[config.mk]
export PLATFORM = ihp-sg13g2
export DESIGN_NAME = serial_addsub_flat
export DESIGN_NICKNAME = d
export VERILOG_FILES = /design/src/rtl/serial_addsub_pkg.sv /design/src/rtl/serial_addsub_if.sv /design/src/rtl/serial_addsub_fa.sv /design/src/rtl/serial_addsub.sv /design/src/flat_wrapper.sv
export SDC_FILE = /design/constraint.sdc
export NUM_CORES = 1
export LEC_CHECK = 0
export BUFFER_PORTS_ARGS = -buffer_cell sg13g2_buf_2
export CAP_MARGIN = 20
export CORE_ASPECT_RATIO = 0.9
export CORE_MARGIN = 30
export CORE_UTILIZATION = 35
export DETAILED_ROUTE_END_ITERATION = 6
export GPL_TIMING_DRIVEN = 0
export PLACE_DENSITY_LB_ADDON = 0.05
export SYNTH_ARGS = -nofsm -noshare
export SYNTH_HDL_FRONTEND = slang
export SYNTH_SLANG_ARGS = --single-unit
[constraint.sdc]
create_clock -name clk -period 1 [get_ports clk]
set_clock_uncertainty 0.1 [all_clocks]
set_input_delay 0.15 -clock clk [delete_from_list [all_inputs] [get_ports clk]]
set_output_delay 0.15 -clock clk [all_outputs]
set_load 0.02 [all_outputs]
[src/rtl/serial_addsub_pkg.sv]
// Shared definitions for the bit-serial adder/subtractor: FSM state
// encodings and the sizing helper for the bit counter.
package serial_addsub_pkg;

    typedef enum logic [1:0] {
        ST_IDLE = 2'd0,
        ST_RUN  = 2'd1,
        ST_FIN  = 2'd2
    } state_t;

    // Bit counter width; WIDTH >= 2 so $clog2 never collapses to zero.
    function automatic int cnt_width(input int width);
        return (width > 1) ? $clog2(width) : 1;
    endfunction

endpackage

[src/rtl/serial_addsub_if.sv]
// Request/response bundle of the serial adder: operands and mode go in
// with start, busy/done and the final result come back.
interface serial_addsub_if #(
    parameter int WIDTH = 8
) ();
    logic             start;
    logic             sub;
    logic [WIDTH-1:0] a;
    logic [WIDTH-1:0] b;
    logic             busy;
    logic             done;
    logic [WIDTH-1:0] result;
    logic             cout;
    logic             overflow;

    // Requester side
    modport master (
        output start, sub, a, b,
        input  busy, done, result, cout, overflow
    );

    // Arithmetic unit side
    modport slave (
        input  start, sub, a, b,
        output busy, done, result, cout, overflow
    );
endinterface

[src/rtl/serial_addsub_fa.sv]
// One-bit full adder cell: the only arithmetic in the serial unit.
module serial_addsub_fa (
    input  logic a_i,
    input  logic b_i,
    input  logic cin_i,
    output logic s_o,
    output logic cout_o
);
    assign s_o    = a_i ^ b_i ^ cin_i;
    assign cout_o = (a_i & b_i) | (a_i & cin_i) | (b_i & cin_i);
endmodule

[src/rtl/serial_addsub.sv]
// Bit-serial adder/subtractor. Operands are shifted LSB-first through a
// single full-adder cell with a carry flop; subtraction is A + ~B + 1, the
// +1 coming from preloading the carry with the sub flag.
module serial_addsub
    import serial_addsub_pkg::*;
#(
    parameter int WIDTH = 8
) (
    input  logic           clk,
    input  logic           rst_n,
    serial_addsub_if.slave bus
);
    localparam int                CNT_W    = cnt_width(WIDTH);
    localparam logic [CNT_W-1:0]  CNT_LAST = CNT_W'(WIDTH - 1);

    state_t             state_q;
    logic [WIDTH-1:0]   sha_q;
    logic [WIDTH-1:0]   shb_q;
    logic [WIDTH-1:0]   result_q;
    logic [CNT_W-1:0]   cnt_q;
    logic               carry_q;
    logic               c_msb_q;   // carry into the MSB slice, for overflow
    logic               busy_q;
    logic               done_q;
    logic               cout_q;
    logic               ovf_q;

    logic               sum_d;
    logic               carry_d;

    // Bit slice: current LSBs of both shift registers plus the carry flop.
    serial_addsub_fa u_fa (
        .a_i    (sha_q[0]),
        .b_i    (shb_q[0]),
        .cin_i  (carry_q),
        .s_o    (sum_d),
        .cout_o (carry_d)
    );

    // Control FSM with datapath registers; all outputs are registered.
    always_ff @(posedge clk or negedge rst_n) begin
        if (!rst_n) begin
            state_q  <= ST_IDLE;
            sha_q    <= '0;
            shb_q    <= '0;
            result_q <= '0;
            cnt_q    <= '0;
            carry_q  <= 1'b0;
            c_msb_q  <= 1'b0;
            busy_q   <= 1'b0;
            done_q   <= 1'b0;
            cout_q   <= 1'b0;
            ovf_q    <= 1'b0;
        end else begin
            done_q <= 1'b0;
            case (state_q)
                ST_IDLE: begin
                    // Operands are captured here only; later input changes
                    // cannot disturb a running operation.
                    if (bus.start) begin
                        sha_q   <= bus.a;
                        shb_q   <= bus.sub ? ~bus.b : bus.b;
                        carry_q <= bus.sub;
                        cnt_q   <= '0;
                        busy_q  <= 1'b1;
                        state_q <= ST_RUN;
                    end
                end
                ST_RUN: begin
                    result_q <= {sum_d, result_q[WIDTH-1:1]};
                    sha_q    <= sha_q >> 1;
                    shb_q    <= shb_q >> 1;
                    carry_q  <= carry_d;
                    cnt_q    <= cnt_q + CNT_W'(1);
                    if (cnt_q == CNT_LAST) begin
                        c_msb_q <= carry_q;
                        busy_q  <= 1'b0;
                        state_q <= ST_FIN;
                    end
                end
                ST_FIN: begin
                    // Signed overflow: carry into MSB differs from carry out.
                    done_q  <= 1'b1;
                    cout_q  <= carry_q;
                    ovf_q   <= c_msb_q ^ carry_q;
                    state_q <= ST_IDLE;
                end
                default: state_q <= ST_IDLE;
            endcase
        end
    end

    assign bus.busy     = busy_q;
    assign bus.done     = done_q;
    assign bus.result   = result_q;
    assign bus.cout     = cout_q;
    assign bus.overflow = ovf_q;

endmodule

[src/flat_wrapper.sv]
// flat-port wrapper written by rule: the top's interface ports become plain ports
module serial_addsub_flat import serial_addsub_pkg::*;
#(
    parameter int WIDTH = 8
)
  (clk, rst_n, bus_start, bus_sub, bus_a, bus_b, bus_busy, bus_done, bus_result, bus_cout, bus_overflow);
  serial_addsub_if #(.WIDTH(WIDTH)) bus_i ();
  input  logic clk;
  input  logic rst_n;
  input wire logic [$bits(bus_i.start)-1:0] bus_start;
  input wire logic [$bits(bus_i.sub)-1:0] bus_sub;
  input wire logic [$bits(bus_i.a)-1:0] bus_a;
  input wire logic [$bits(bus_i.b)-1:0] bus_b;
  output wire logic [$bits(bus_i.busy)-1:0] bus_busy;
  output wire logic [$bits(bus_i.done)-1:0] bus_done;
  output wire logic [$bits(bus_i.result)-1:0] bus_result;
  output wire logic [$bits(bus_i.cout)-1:0] bus_cout;
  output wire logic [$bits(bus_i.overflow)-1:0] bus_overflow;
  assign bus_i.start = bus_start;
  assign bus_i.sub = bus_sub;
  assign bus_i.a = bus_a;
  assign bus_i.b = bus_b;
  assign bus_busy = bus_i.busy;
  assign bus_done = bus_i.done;
  assign bus_result = bus_i.result;
  assign bus_cout = bus_i.cout;
  assign bus_overflow = bus_i.overflow;
  serial_addsub #(.WIDTH(WIDTH)) u_core (.clk(clk), .rst_n(rst_n), .bus(bus_i));
endmodule
==> results of run 1 <==
per-layer routing:
layer   up-vias  wire length (um)  track usage
Metal1      652                 -            -
Metal3        2              2720       0.0617
Metal5        -                 0            0
Metal2      518              3230       0.0884
Metal4        0                 6            0
what timing repair did:
item                       in CTS  in global routing
gates resized for setup        22                  4
pin swaps                       2                  2
setup buffers                  10                  3
setup endpoints to repair      31                 21
kinds of logic (layout without fill, tap and decap cells):
kind of cell | count (synthesis) | count (layout) | share of synthesized area
buffers and inverters | 18 | 84 | 0.0587
XOR/XNOR | 12 | 12 | 0.0575
multiplexers | 24 | 24 | 0.144
AND/OR/NAND/NOR | 26 | 26 | 0.0785
AO/OA/AOI/OAI | 29 | 29 | 0.0957
flip-flops | 35 | 35 | 0.566
state kept, by name, summed over array words and instances, names as in the netlist:
name and flops:
u_core.state_q 2, u_core.bus.busy 1, u_core.carry_q 1, u_core.bus.result 8
u_core.bus.overflow 1, u_core.c_msb_q 1, u_core.cnt_q 3, u_core.sha_q 8
u_core.bus.cout 1, u_core.shb_q 8, u_core.bus.done 1
power by group through the flow:
| stage | clock (uW) | combinational (uW) | sequential (uW) |
|---|---|---|---|
| final | 690 | 2030 | 3030 |
| after global routing | 772 | 2190 | 3090 |
| after CTS | 713 | 2090 | 3030 |
| after detailed placement | 0 | 1670 | 3050 |
| after global placement | 0 | 1600 | 3030 |
| after floorplan | 0 | 1100 | 3100 |
final cells by class:
type | count | area, sq um
clock inverters | 5 | 27.2
plain buffers | 6 | 123
clock buffers | 9 | 131
repair buffers | 53 | 613
multi-input cells | 91 | 1160
inverters | 11 | 65.3
fillers | 513 | 4630
flip-flops and latches | 35 | 1720
worst min path at each step:
stage,to,cells past startpoint,slack [ps]
after global placement,u_core.bus.busy,2,170
final,u_core.sha_q[7],3,60
after CTS,u_core.sha_q[7],3,40
after floorplan,u_core.bus.busy,0,150
after global routing,u_core.sha_q[7],3,60
after detailed placement,u_core.bus.busy,2,180
cell usage after synthesis, drive strengths merged:
library cell	instances	area share
dfrbpq	35	0.57
mux2	24	0.14
o21ai	15	0.045
inv	11	0.020
nand2b	9	0.029
a22oi	8	0.029
xor2	8	0.038
buf	7	0.038
nor2	5	0.013
nor2b	5	0.016
xnor2	4	0.019
a21oi	3	0.0090
nand2	3	0.0072
a21o	2	0.0084
nor4	2	0.0072
a221oi	1	0.0048
nand3	1	0.0030
or2	1	0.0030
critical path, stage by stage, from the launching register on:
cell and delay, ps:
dfrbpq_2 210, o21ai_1 110, buf_4 130, buf_16 80, buf_16 70, buf_16 70, a21o_1 90
per-stage QoR:
step           total power [uW]  instance area (sq um)  utilization  setup TNS (ps)  std cells
3_5_place_dp               4720                   3380        0.399           -7260        185
6_report                   5750                   3840        0.453               0        210
3_3_place_gp               4630                   3300        0.390            -104        174
4_1_cts                    5840                   3870        0.457           -59.8        209
2_1_floorplan              4210                   3030            -               0        144
5_1_grt                    6060                   3840        0.453          -0.227        210
==> key figures, run 1 <==
Run status
  • Status: finished, final reports clean

CTS
  • Clk pin slew, worst setup/hold paths: 50 ps
  • Num CTS Buffers: 9
  • Worst-Skew Late Latency: 230 ps
  • CTS tree: done
  • CTS max path bufs: 2
  • H-tree level count: 3
  • Hold Buf Count CTS: 0
  • CTS root buf: buf_4
  • Clock Sinks: 35

Power and ir drop
  • P_int: 4340 uW
  • Pwr/cell area: 1500 mW/mm^2
  • Net Sw Frac: 0.245
  • Worst IR Drop VDD: 0.0128 V
  • Switching power: 1410 uW
  • Logic pwr share: 0.352
  • Seq pwr share: 0.528
  • Leak pwr: 0.314 uW
  • Clock share of power: 0.120

Logic synthesis
  • Synth warn: 1
  • Synth Net Count: 164
  • Post-Synthesis Cells: 144
  • Mapped cell area: 0.00303 sq mm
  • Register area share after synthesis: 0.566
  • Synth cell types: 25
  • Synth Area per Inst: 21.0 sq um
  • Seq cells post-synth: 35

Floorplanning
  • DIE HEIGHT: 148 um
  • Tap Cells: 0
  • Ports: 32
  • Die W: 158 um
  • Initial Util: 0.358
  • Die area: 0.0234 sq mm
  • # rows: 23
  • Core area: 0.00847 sq mm

Global routing
  • Pin count of the biggest net entering global routing: 9
  • Initial antenna violation count: 0
  • Grt ovf: 0
  • GRT Util Overall: 0.0369
  • Global-route wire length before repair: 9060 um
  • Vias in the first global route: 1,324

Setup path
  • Critical path startpoint category: register
  • R2r startpoint: u_core.state_q[0]
  • R2R depth: 6
  • Crit Path Category: register to register
  • Worst-path maximum fanout: 8
  • Reg2Reg Setup Slack: 30 ps
  • Worst Path Required: 1010 ps
  • FF-to-FF End: u_core.shb_q[7]
  • CP Capture Type: register
  • Critical path endpoint: u_core.shb_q[7]
  • Worst EP arrival: 980 ps
  • Critical path origin: u_core.state_q[0]

Routing
  • Post-DRT Antenna Nets: 0
  • Wire per inst: 28.4 um
  • Drt first pass iters: 4
  • # DRC: 0
  • Vias per std cell: 5.58
  • Initial DRC Count: 34
  • Vias: 1,172
  • Routed WL: 5960 um

Worst hold path
  • HP Start: bus_a[7]
  • Min-delay worst type: input pin to register

Timing
  • Relative slew slack: 0.899
  • Fin crit share: 0.965
  • # setup viols final: 0
  • PnR worst setup slack: 34.5 ps
  • Fmax: 1040 MHz
  • Worst hold slack: 56.0 ps
  • Max-fanout violation count: 0
  • Actual slew at the worst max-slew pin: 252 ps
  • Slew Limit Fails: 0
  • Tmin final: 965 ps
  • Final hold vios: 0

Cells and area
  • Area growth syn-to-layout: 26.8%
  • Layout net count: 227
  • Most frequent cells in the layout: 33 x buf_2, 33 x dfrbpq_1, 24 x mux2_1
  • Ant. Diodes: 0
  • Share of post-route cells with drive strength above 1: 0.295

Place
  • Placer congestion estimate: 0.496
  • Post-DP HPWL: 4380 um
  • Placement Setup Slack: -408 ps
  • Buffers on Ports: 30

Flow run
  • Max-cap violation count: 0
No activity file was read; power rests on OpenSTA's default activity.
==> run 2: changes to the inputs <==
--- a/config.mk
+++ b/config.mk
@@ -15,4 +15,5 @@
 export PLACE_DENSITY_LB_ADDON = 0.05
 export SYNTH_ARGS = -nofsm -noshare
 export SYNTH_HDL_FRONTEND = slang
+export SYNTH_HIERARCHICAL = 1
 export SYNTH_SLANG_ARGS = --single-unit
==> key figures, run 2 <==
Run status
  • Status: complete, but fails checks
  • Failing checks: setup timing

Worst hold path
  • Min-delay worst type: input pin to register
  • Hold Path Stages: 3 (unchanged)
  • Worst Hold End: u_core/sha_q[5]
  • HP Start: bus_a[5]

Timing
  • Final hold vios: 0 (unchanged)
  • Slew Limit Fails: 0 (unchanged)
  • Tmin final: 1020 ps (+52.7 ps)
  • PnR worst setup slack: -18.2 ps (-52.7 ps)
  • Relative slew slack: 0.895 (-0.00389)
  • Setup TNS: -38.2 ps (-38.2 ps)
  • Fin crit share: 1.02 (+0.0527)
  • Fmax: 982 MHz (-5.2%)
  • Actual slew at the worst max-slew pin: 262 ps (+9.76 ps)
  • RSZ-0062 raised after global routing: yes
  • # setup viols final: 3 (+3)
  • Max-fanout violation count: 0 (unchanged)

Logic synthesis
  • Synth warn: 5 (+4)
  • Post-Synthesis Cells: 155 (+7.6%)
  • Synth Net Count: 175 (+6.7%)
  • Main flop type after synthesis: dfrbpq_1
  • Mapped cell area: 0.00302 sq mm (-0.30%)
  • Seq cells post-synth: 35 (unchanged)
  • Area fraction of the dominant cell type after synthesis: 0.568 (+0.00182)
  • Synth cell types: 21 (-16%)
  • Cell taking the most area after synthesis: dfrbpq_1
  • Synth Area per Inst: 19.5 sq um (-7.4%)
  • Synth area leaders: dfrbpq_1 57%, a22oi_1 9.0%, mux2_1 6.6%
  • Most common cell in the netlist: dfrbpq_1
  • Post-synth top cells: 35 x dfrbpq_1, 25 x a22oi_1, 20 x nand3_1
  • Register area share after synthesis: 0.568 (+0.00182)

CTS
  • Num CTS Buffers: 9 (unchanged)
  • H-tree level count: 3 (unchanged)
  • CTS max path bufs: 2 (unchanged)
  • CTS root buf: buf_4
  • CTS tree: done
  • Clk pin slew, worst setup/hold paths: 40 ps (about the same)
  • Worst-Skew Late Latency: 230 ps (about the same)
  • Clock Sinks: 35 (unchanged)

Routing
  • Vias per std cell: 6.29 (+13%)
  • Drt first pass iters: 4 (unchanged)
  • Routed WL: 6570 um (+10%)
  • Post-DRT Antenna Nets: 0 (unchanged)
  • # DRC: 0 (unchanged)
  • Wire per inst: 29.5 um (+3.8%)
  • Vias: 1,402 (+20%)
  • Initial DRC Count: 72 (+110%)

Setup path
  • Critical path startpoint category: register
  • Reg2Reg Setup Slack: -20 ps (-50 ps)
  • FF-to-FF End: u_core/carry_q
  • R2R depth: 7 (+1)
  • Worst Path Buf+Inv: 4 (unchanged)
  • Worst-path maximum fanout: 7 (-1)
  • CP peak stage delay: 210 ps (about the same)
  • Critical-path cell list: buf_16 > nor2b_1 > buf_2 > buf_8 > buf_4 > a22oi_1 > o21ai_1
  • Worst EP arrival: 1010 ps (+30 ps)
  • Crit Path Category: register to register
  • Worst Path Required: 990 ps (-20 ps)
  • R2r startpoint: u_core/state_q[1]
  • CP max-delay cell: dfrbpq_2
  • Crit-path leading delay family: buffers and inverters
  • CP Capture Type: register

Global routing
  • GRT Util Overall: 0.0404 (+0.00359)
  • Pin count of the biggest net entering global routing: 9 (unchanged)
  • Global-route wire length before repair: 9990 um (+10%)
  • Grt ovf: 0 (unchanged)
  • Initial antenna violation count: 0 (unchanged)
  • Vias in the first global route: 1,479 (+12%)

Cells and area
  • Ant. Diodes: 0 (unchanged)
  • Area growth syn-to-layout: 25.2%
  • Layout net count: 240 (+5.7%)
  • Share of post-route cells with drive strength above 1: 0.265 (-0.0307)
  • Commonest non-fill, non-tap cell in the layout: buf_2
  • Fillers: 511 (-0.39%)
  • Most frequent cells in the layout: 36 x buf_2, 33 x dfrbpq_1, 25 x a22oi_1, 21 x buf_1, 20 x nand3_1

Floorplanning
  • DIE HEIGHT: 148 um (about the same)
  • # rows: 23 (unchanged)
  • Ports: 32 (unchanged)
  • Die area: 0.0234 sq mm (-0.18%)
  • Initial Util: 0.357 (-0.00107)
  • Tap Cells: 0 (unchanged)
  • Core area: 0.00847 sq mm (unchanged)
  • Die W: 158 um (about the same)

Place
  • Post-DP HPWL: 4920 um (+12%)
  • Buffers on Ports: 30 (unchanged)
  • Placement Setup Slack: -521 ps (-113 ps)
  • Placer congestion estimate: 0.504 (+1.7%)

Flow run
  • Max-cap violation count: 0 (unchanged)

Power and ir drop
  • Worst IR Drop VDD: 0.00744 V (-42%)
  • Leak pwr: 0.316 uW (+0.58%)
  • Tot Pwr: 5130 uW (-11%)
  • Pwr/cell area: 1360 mW/mm^2 (-9.4%)
==> run 2: cell types whose count changed in the layout (fill, tap and decap cells not counted), moves of 3 or more <==
cell      previous run  this run
mux2_1              24        11
buf_1               15        21
buf_2               33        36
inv_1               15         7
nand3_1              1        20
a22oi_1              8        25
nand2b_1             8         0
==> run 2: cell type report <==
class | instances | area (sq um) | share of cell area
Multi-Input combinational cell | 106 | 1160 | 0.308
Timing Repair Buffer | 55 | 577 | 0.153
Clock inverter | 5 | 27.2 | 0.00719
Inverter | 3 | 18.1 | 0.00480
Clock buffer | 9 | 131 | 0.0345
Buffer | 10 | 147 | 0.0388
Sequential cell | 35 | 1720 | 0.454
==> run 2: cells by family after synthesis <==
family	synth area share
compound gates	0.150
simple gates	0.117
flops	0.568
buf+inv	0.0469
xor+xnor	0.0529
mux	0.0661
==> run 2: where the power goes <==
part / internal (uW) / total [uW] / switching, uW
Combinational: 807 / 1520 / 709
Clock: 344 / 690 / 346
Sequential: 2650 / 2920 / 274
==> run 2: what timing repair did <==
item                       in CTS  in global routing
pin swaps                       4                  0
setup endpoints to repair      30                 20
hold buffers                    0                  0
gates resized for setup        18                  6
setup buffers                   8                  1
==> run 2: layer usage <==
metal | global-route usage | vias to the layer above | wire length (um)
Metal2 | 0.100 | 651 | 3580
Metal1 | - | 728 | -
Metal5 | 0 | - | 0
Metal4 | 0 | 0 | 110
Metal3 | 0.0652 | 23 | 2880
==> run 2: through the flow <==
stage / hold WS [ps] / cells / cell area, sq um / utilization
floorplan: 147 / 155 / 3020 / -
global placement: 173 / 185 / 3290 / 0.389
detailed placement: 181 / 201 / 3410 / 0.402
CTS: 17.3 / 222 / 3740 / 0.442
global route: 14.0 / 223 / 3780 / 0.447
finish: 30.0 / 223 / 3780 / 0.447
==> run 2: worst max path at each step <==
stage | start | endpoint | slack [ps] | cells after the start
2_1_floorplan | u_core/state_q[1] | u_core/c_msb_q | 60 | 5
3_3_place_gp | u_core/state_q[0] | u_core/bus.result[7] | -80 | 3
3_5_place_dp | u_core/state_q[1] | u_core/sha_q[7] | -520 | 9
4_1_cts | u_core/state_q[1] | u_core/sha_q[7] | -10 | 8
5_1_grt | u_core/state_q[1] | u_core/sha_q[1] | -80 | 8
6_report | u_core/state_q[1] | u_core/carry_q | -20 | 7
==> run 2: tightest hold or removal path, stage by stage <==
cell and delay [ps]:
buf_2 60, a22oi_1 60, o21ai_1 50
==> run 3: changes to the inputs <==
--- a/config.mk
+++ b/config.mk
@@ -17,3 +17,4 @@
 export SYNTH_HDL_FRONTEND = slang
 export SYNTH_HIERARCHICAL = 1
 export SYNTH_SLANG_ARGS = --single-unit
+export TNS_END_PERCENT = 1
==> key figures, run 3 (synthesis gave the netlist of run 2 again) <==
Run status
  • Status: complete, but fails checks
  • Failing checks: setup timing

Setup path
  • FF-to-FF End: u_core/carry_q
  • R2r startpoint: u_core/state_q[1]
  • Critical path startpoint category: register
  • Worst Path Buf+Inv: 4 (unchanged)
  • Crit-path leading delay family: buffers and inverters
  • Reg2Reg Setup Slack: -20 ps (about the same)
  • CP Capture Type: register
  • CP peak stage delay: 210 ps (about the same)
  • Worst EP arrival: 1010 ps (about the same)
  • Critical-path cell list: buf_16 > nor2b_1 > buf_2 > buf_8 > buf_4 > a22oi_1 > o21ai_1
  • Critical Path Stages: 7 (unchanged)
  • Critical path origin: u_core/state_q[1]
  • CP max-delay cell: dfrbpq_2
  • Worst Path Required: 1000 ps (about the same)
  • R2R depth: 7 (unchanged)
  • Worst-path maximum fanout: 8 (+1)
  • Critical path endpoint: u_core/carry_q
  • Crit Path Category: register to register

Flow run
  • Max-cap violation count: 0 (unchanged)

Timing
  • Worst hold slack: 29.5 ps (-0.494 ps)
  • Actual slew at the worst max-slew pin: 260 ps (-2.27 ps)
  • # setup viols final: 4 (+1)
  • Relative slew slack: 0.896 (+0.000906)
  • RSZ-0062 raised after global routing: yes
  • Final hold vios: 0 (unchanged)
  • Fin crit share: 1.02 (about the same)
  • PnR worst setup slack: -19.2 ps (-0.918 ps)
  • Tmin final: 1020 ps (+0.918 ps)
  • Slew Limit Fails: 0 (unchanged)
  • Setup TNS: -44.8 ps (-6.56 ps)
  • Max-fanout violation count: 0 (unchanged)
  • Fmax: 981 MHz (about the same)

Power and ir drop
  • Pwr/cell area: 1360 mW/mm^2 (about the same)
  • Worst IR Drop VDD: 0.00744 V (about the same)
  • Leak pwr: 0.317 uW (+0.37%)

Routing
  • Vias: 1,383 (-1.4%)
  • Metal2 WL: 3580 um (about the same)
  • Initial DRC Count: 92 (+28%)
  • Drt first pass iters: 4 (unchanged)
  • Routed WL: 6520 um (-0.85%)
  • Post-DRT Antenna Nets: 0 (unchanged)
  • # DRC: 0 (unchanged)
  • Wire per inst: 29.6 um (+0.50%)
  • Vias per std cell: 6.29 (about the same)
  • Metal4 wire len: 58 um (-47%)
  • Metal3 wire length: 2880 um (-0.21%)

Global routing
  • GRT Util Overall: 0.0402 (-0.000215)
  • Global-route wire length before repair: 9950 um (-0.43%)
  • Initial antenna violation count: 0 (unchanged)
  • Grt ovf: 0 (unchanged)
  • Vias in the first global route: 1,469 (-0.68%)
  • Pin count of the biggest net entering global routing: 9 (unchanged)

Floorplanning
  • DIE HEIGHT: 148 um (unchanged)
  • Ports: 32 (unchanged)
  • Initial Util: 0.357 (unchanged)
  • Core area: 0.00847 sq mm (unchanged)
  • Die area: 0.0234 sq mm (unchanged)
  • # rows: 23 (unchanged)
  • Die W: 158 um (unchanged)
  • Tap Cells: 0 (unchanged)

CTS
  • Num CTS Buffers: 9 (unchanged)
  • Clk pin slew, worst setup/hold paths: 40 ps (about the same)
  • Worst-Skew Late Latency: 230 ps (about the same)
  • CTS root buf: buf_4
  • CTS max path bufs: 2 (unchanged)
  • Hold Buf Count CTS: 0 (unchanged)
  • H-tree level count: 3 (unchanged)
  • Clock Sinks: 35 (unchanged)
  • CTS tree: done

Cells and area
  • Area growth syn-to-layout: 23.7%
  • Commonest non-fill, non-tap cell in the layout: buf_2
  • Core Util, Final: 0.441 (-0.00557)
  • Post-Layout Cell Count: 220 (-1.3%)
  • Share of post-route cells with drive strength above 1: 0.264 (-0.000938)
  • Most frequent cells in the layout: 36 x buf_2, 33 x dfrbpq_1, 25 x a22oi_1, 20 x nand3_1, 19 x buf_1
  • Ant. Diodes: 0 (unchanged)
  • Final Cell Area: 0.00374 sq mm (-1.2%)
  • Layout net count: 237 (-1.3%)

Place
  • Post-DP HPWL: 4920 um (unchanged)
  • DP Area: 0.00341 sq mm (unchanged)
  • Inst Count DP: 201 (unchanged)
  • Placer congestion estimate: 0.504 (unchanged)
  • Buffers on Ports: 30 (unchanged)

Worst hold path
  • Min-delay worst type: input pin to register
## run 3: cell count changes in the layout (fill, tap and decap cells not counted), sizes merged
| cell | change |
|---|---|
| buf | -3 |
## run 3: through the flow
| stage | total power (uW) | setup slack, ps |
|---|---|---|
| after detailed placement | 4300 | -521 |
| after global routing | 5350 | -79.7 |
| after floorplan | 3800 | 55.8 |
| after global placement | 4210 | -77.8 |
| final | 5070 | -19.2 |
| after CTS | 5100 | -21.2 |
## run 3: cell type report
| cell class | instances | area [sq um] |
|---|---|---|
| Multi-Input combinational cell | 106 | 1160 |
| Fill cell | 518 | 4740 |
| Clock inverter | 5 | 27.2 |
| Timing Repair Buffer | 52 | 544 |
| Clock buffer | 9 | 131 |
| Inverter | 3 | 18.1 |
| Buffer | 10 | 132 |
| Sequential cell | 35 | 1720 |
## run 3: worst min-delay path: cells and delay by family
family                 cells  cell delay (ps)
AOI/OAI and AO/OA          2              110
buffers and inverters      1               60
## run 3: what timing repair did
item,in CTS,in global routing
gates resized for setup,18,3
endpoints found under the setup margin,30,19
pin swaps,3,1
setup buffers,5,1
## run 3: worst min-delay path by stage
stage	startpoint	endpoint	slack, ps	cells after the start
3_3_place_gp	u_core/bus.busy	u_core/bus.busy	170	2
5_1_grt	bus_a[2]	u_core/sha_q[2]	10	3
6_report	bus_a[5]	u_core/sha_q[5]	30	3
2_1_floorplan	rst_n	u_core/bus.busy	150	0
4_1_cts	bus_a[5]	u_core/sha_q[5]	20	3
3_5_place_dp	u_core/bus.busy	u_core/bus.busy	180	2
## run 3: metal layers
metal,global-route usage,up-vias,share of wire
Metal1,-,723,-
Metal2,0.0992,646,0.55
Metal4,0,0,0.0089
Metal5,0,-,0
Metal3,0.0652,14,0.44
## run 3: where the power goes
part | switching, uW | internal, uW | total, uW
registers | 275 | 2650 | 2920
logic | 697 | 754 | 1450
clock network | 346 | 344 | 691
total | 1320 | 3750 | 5070
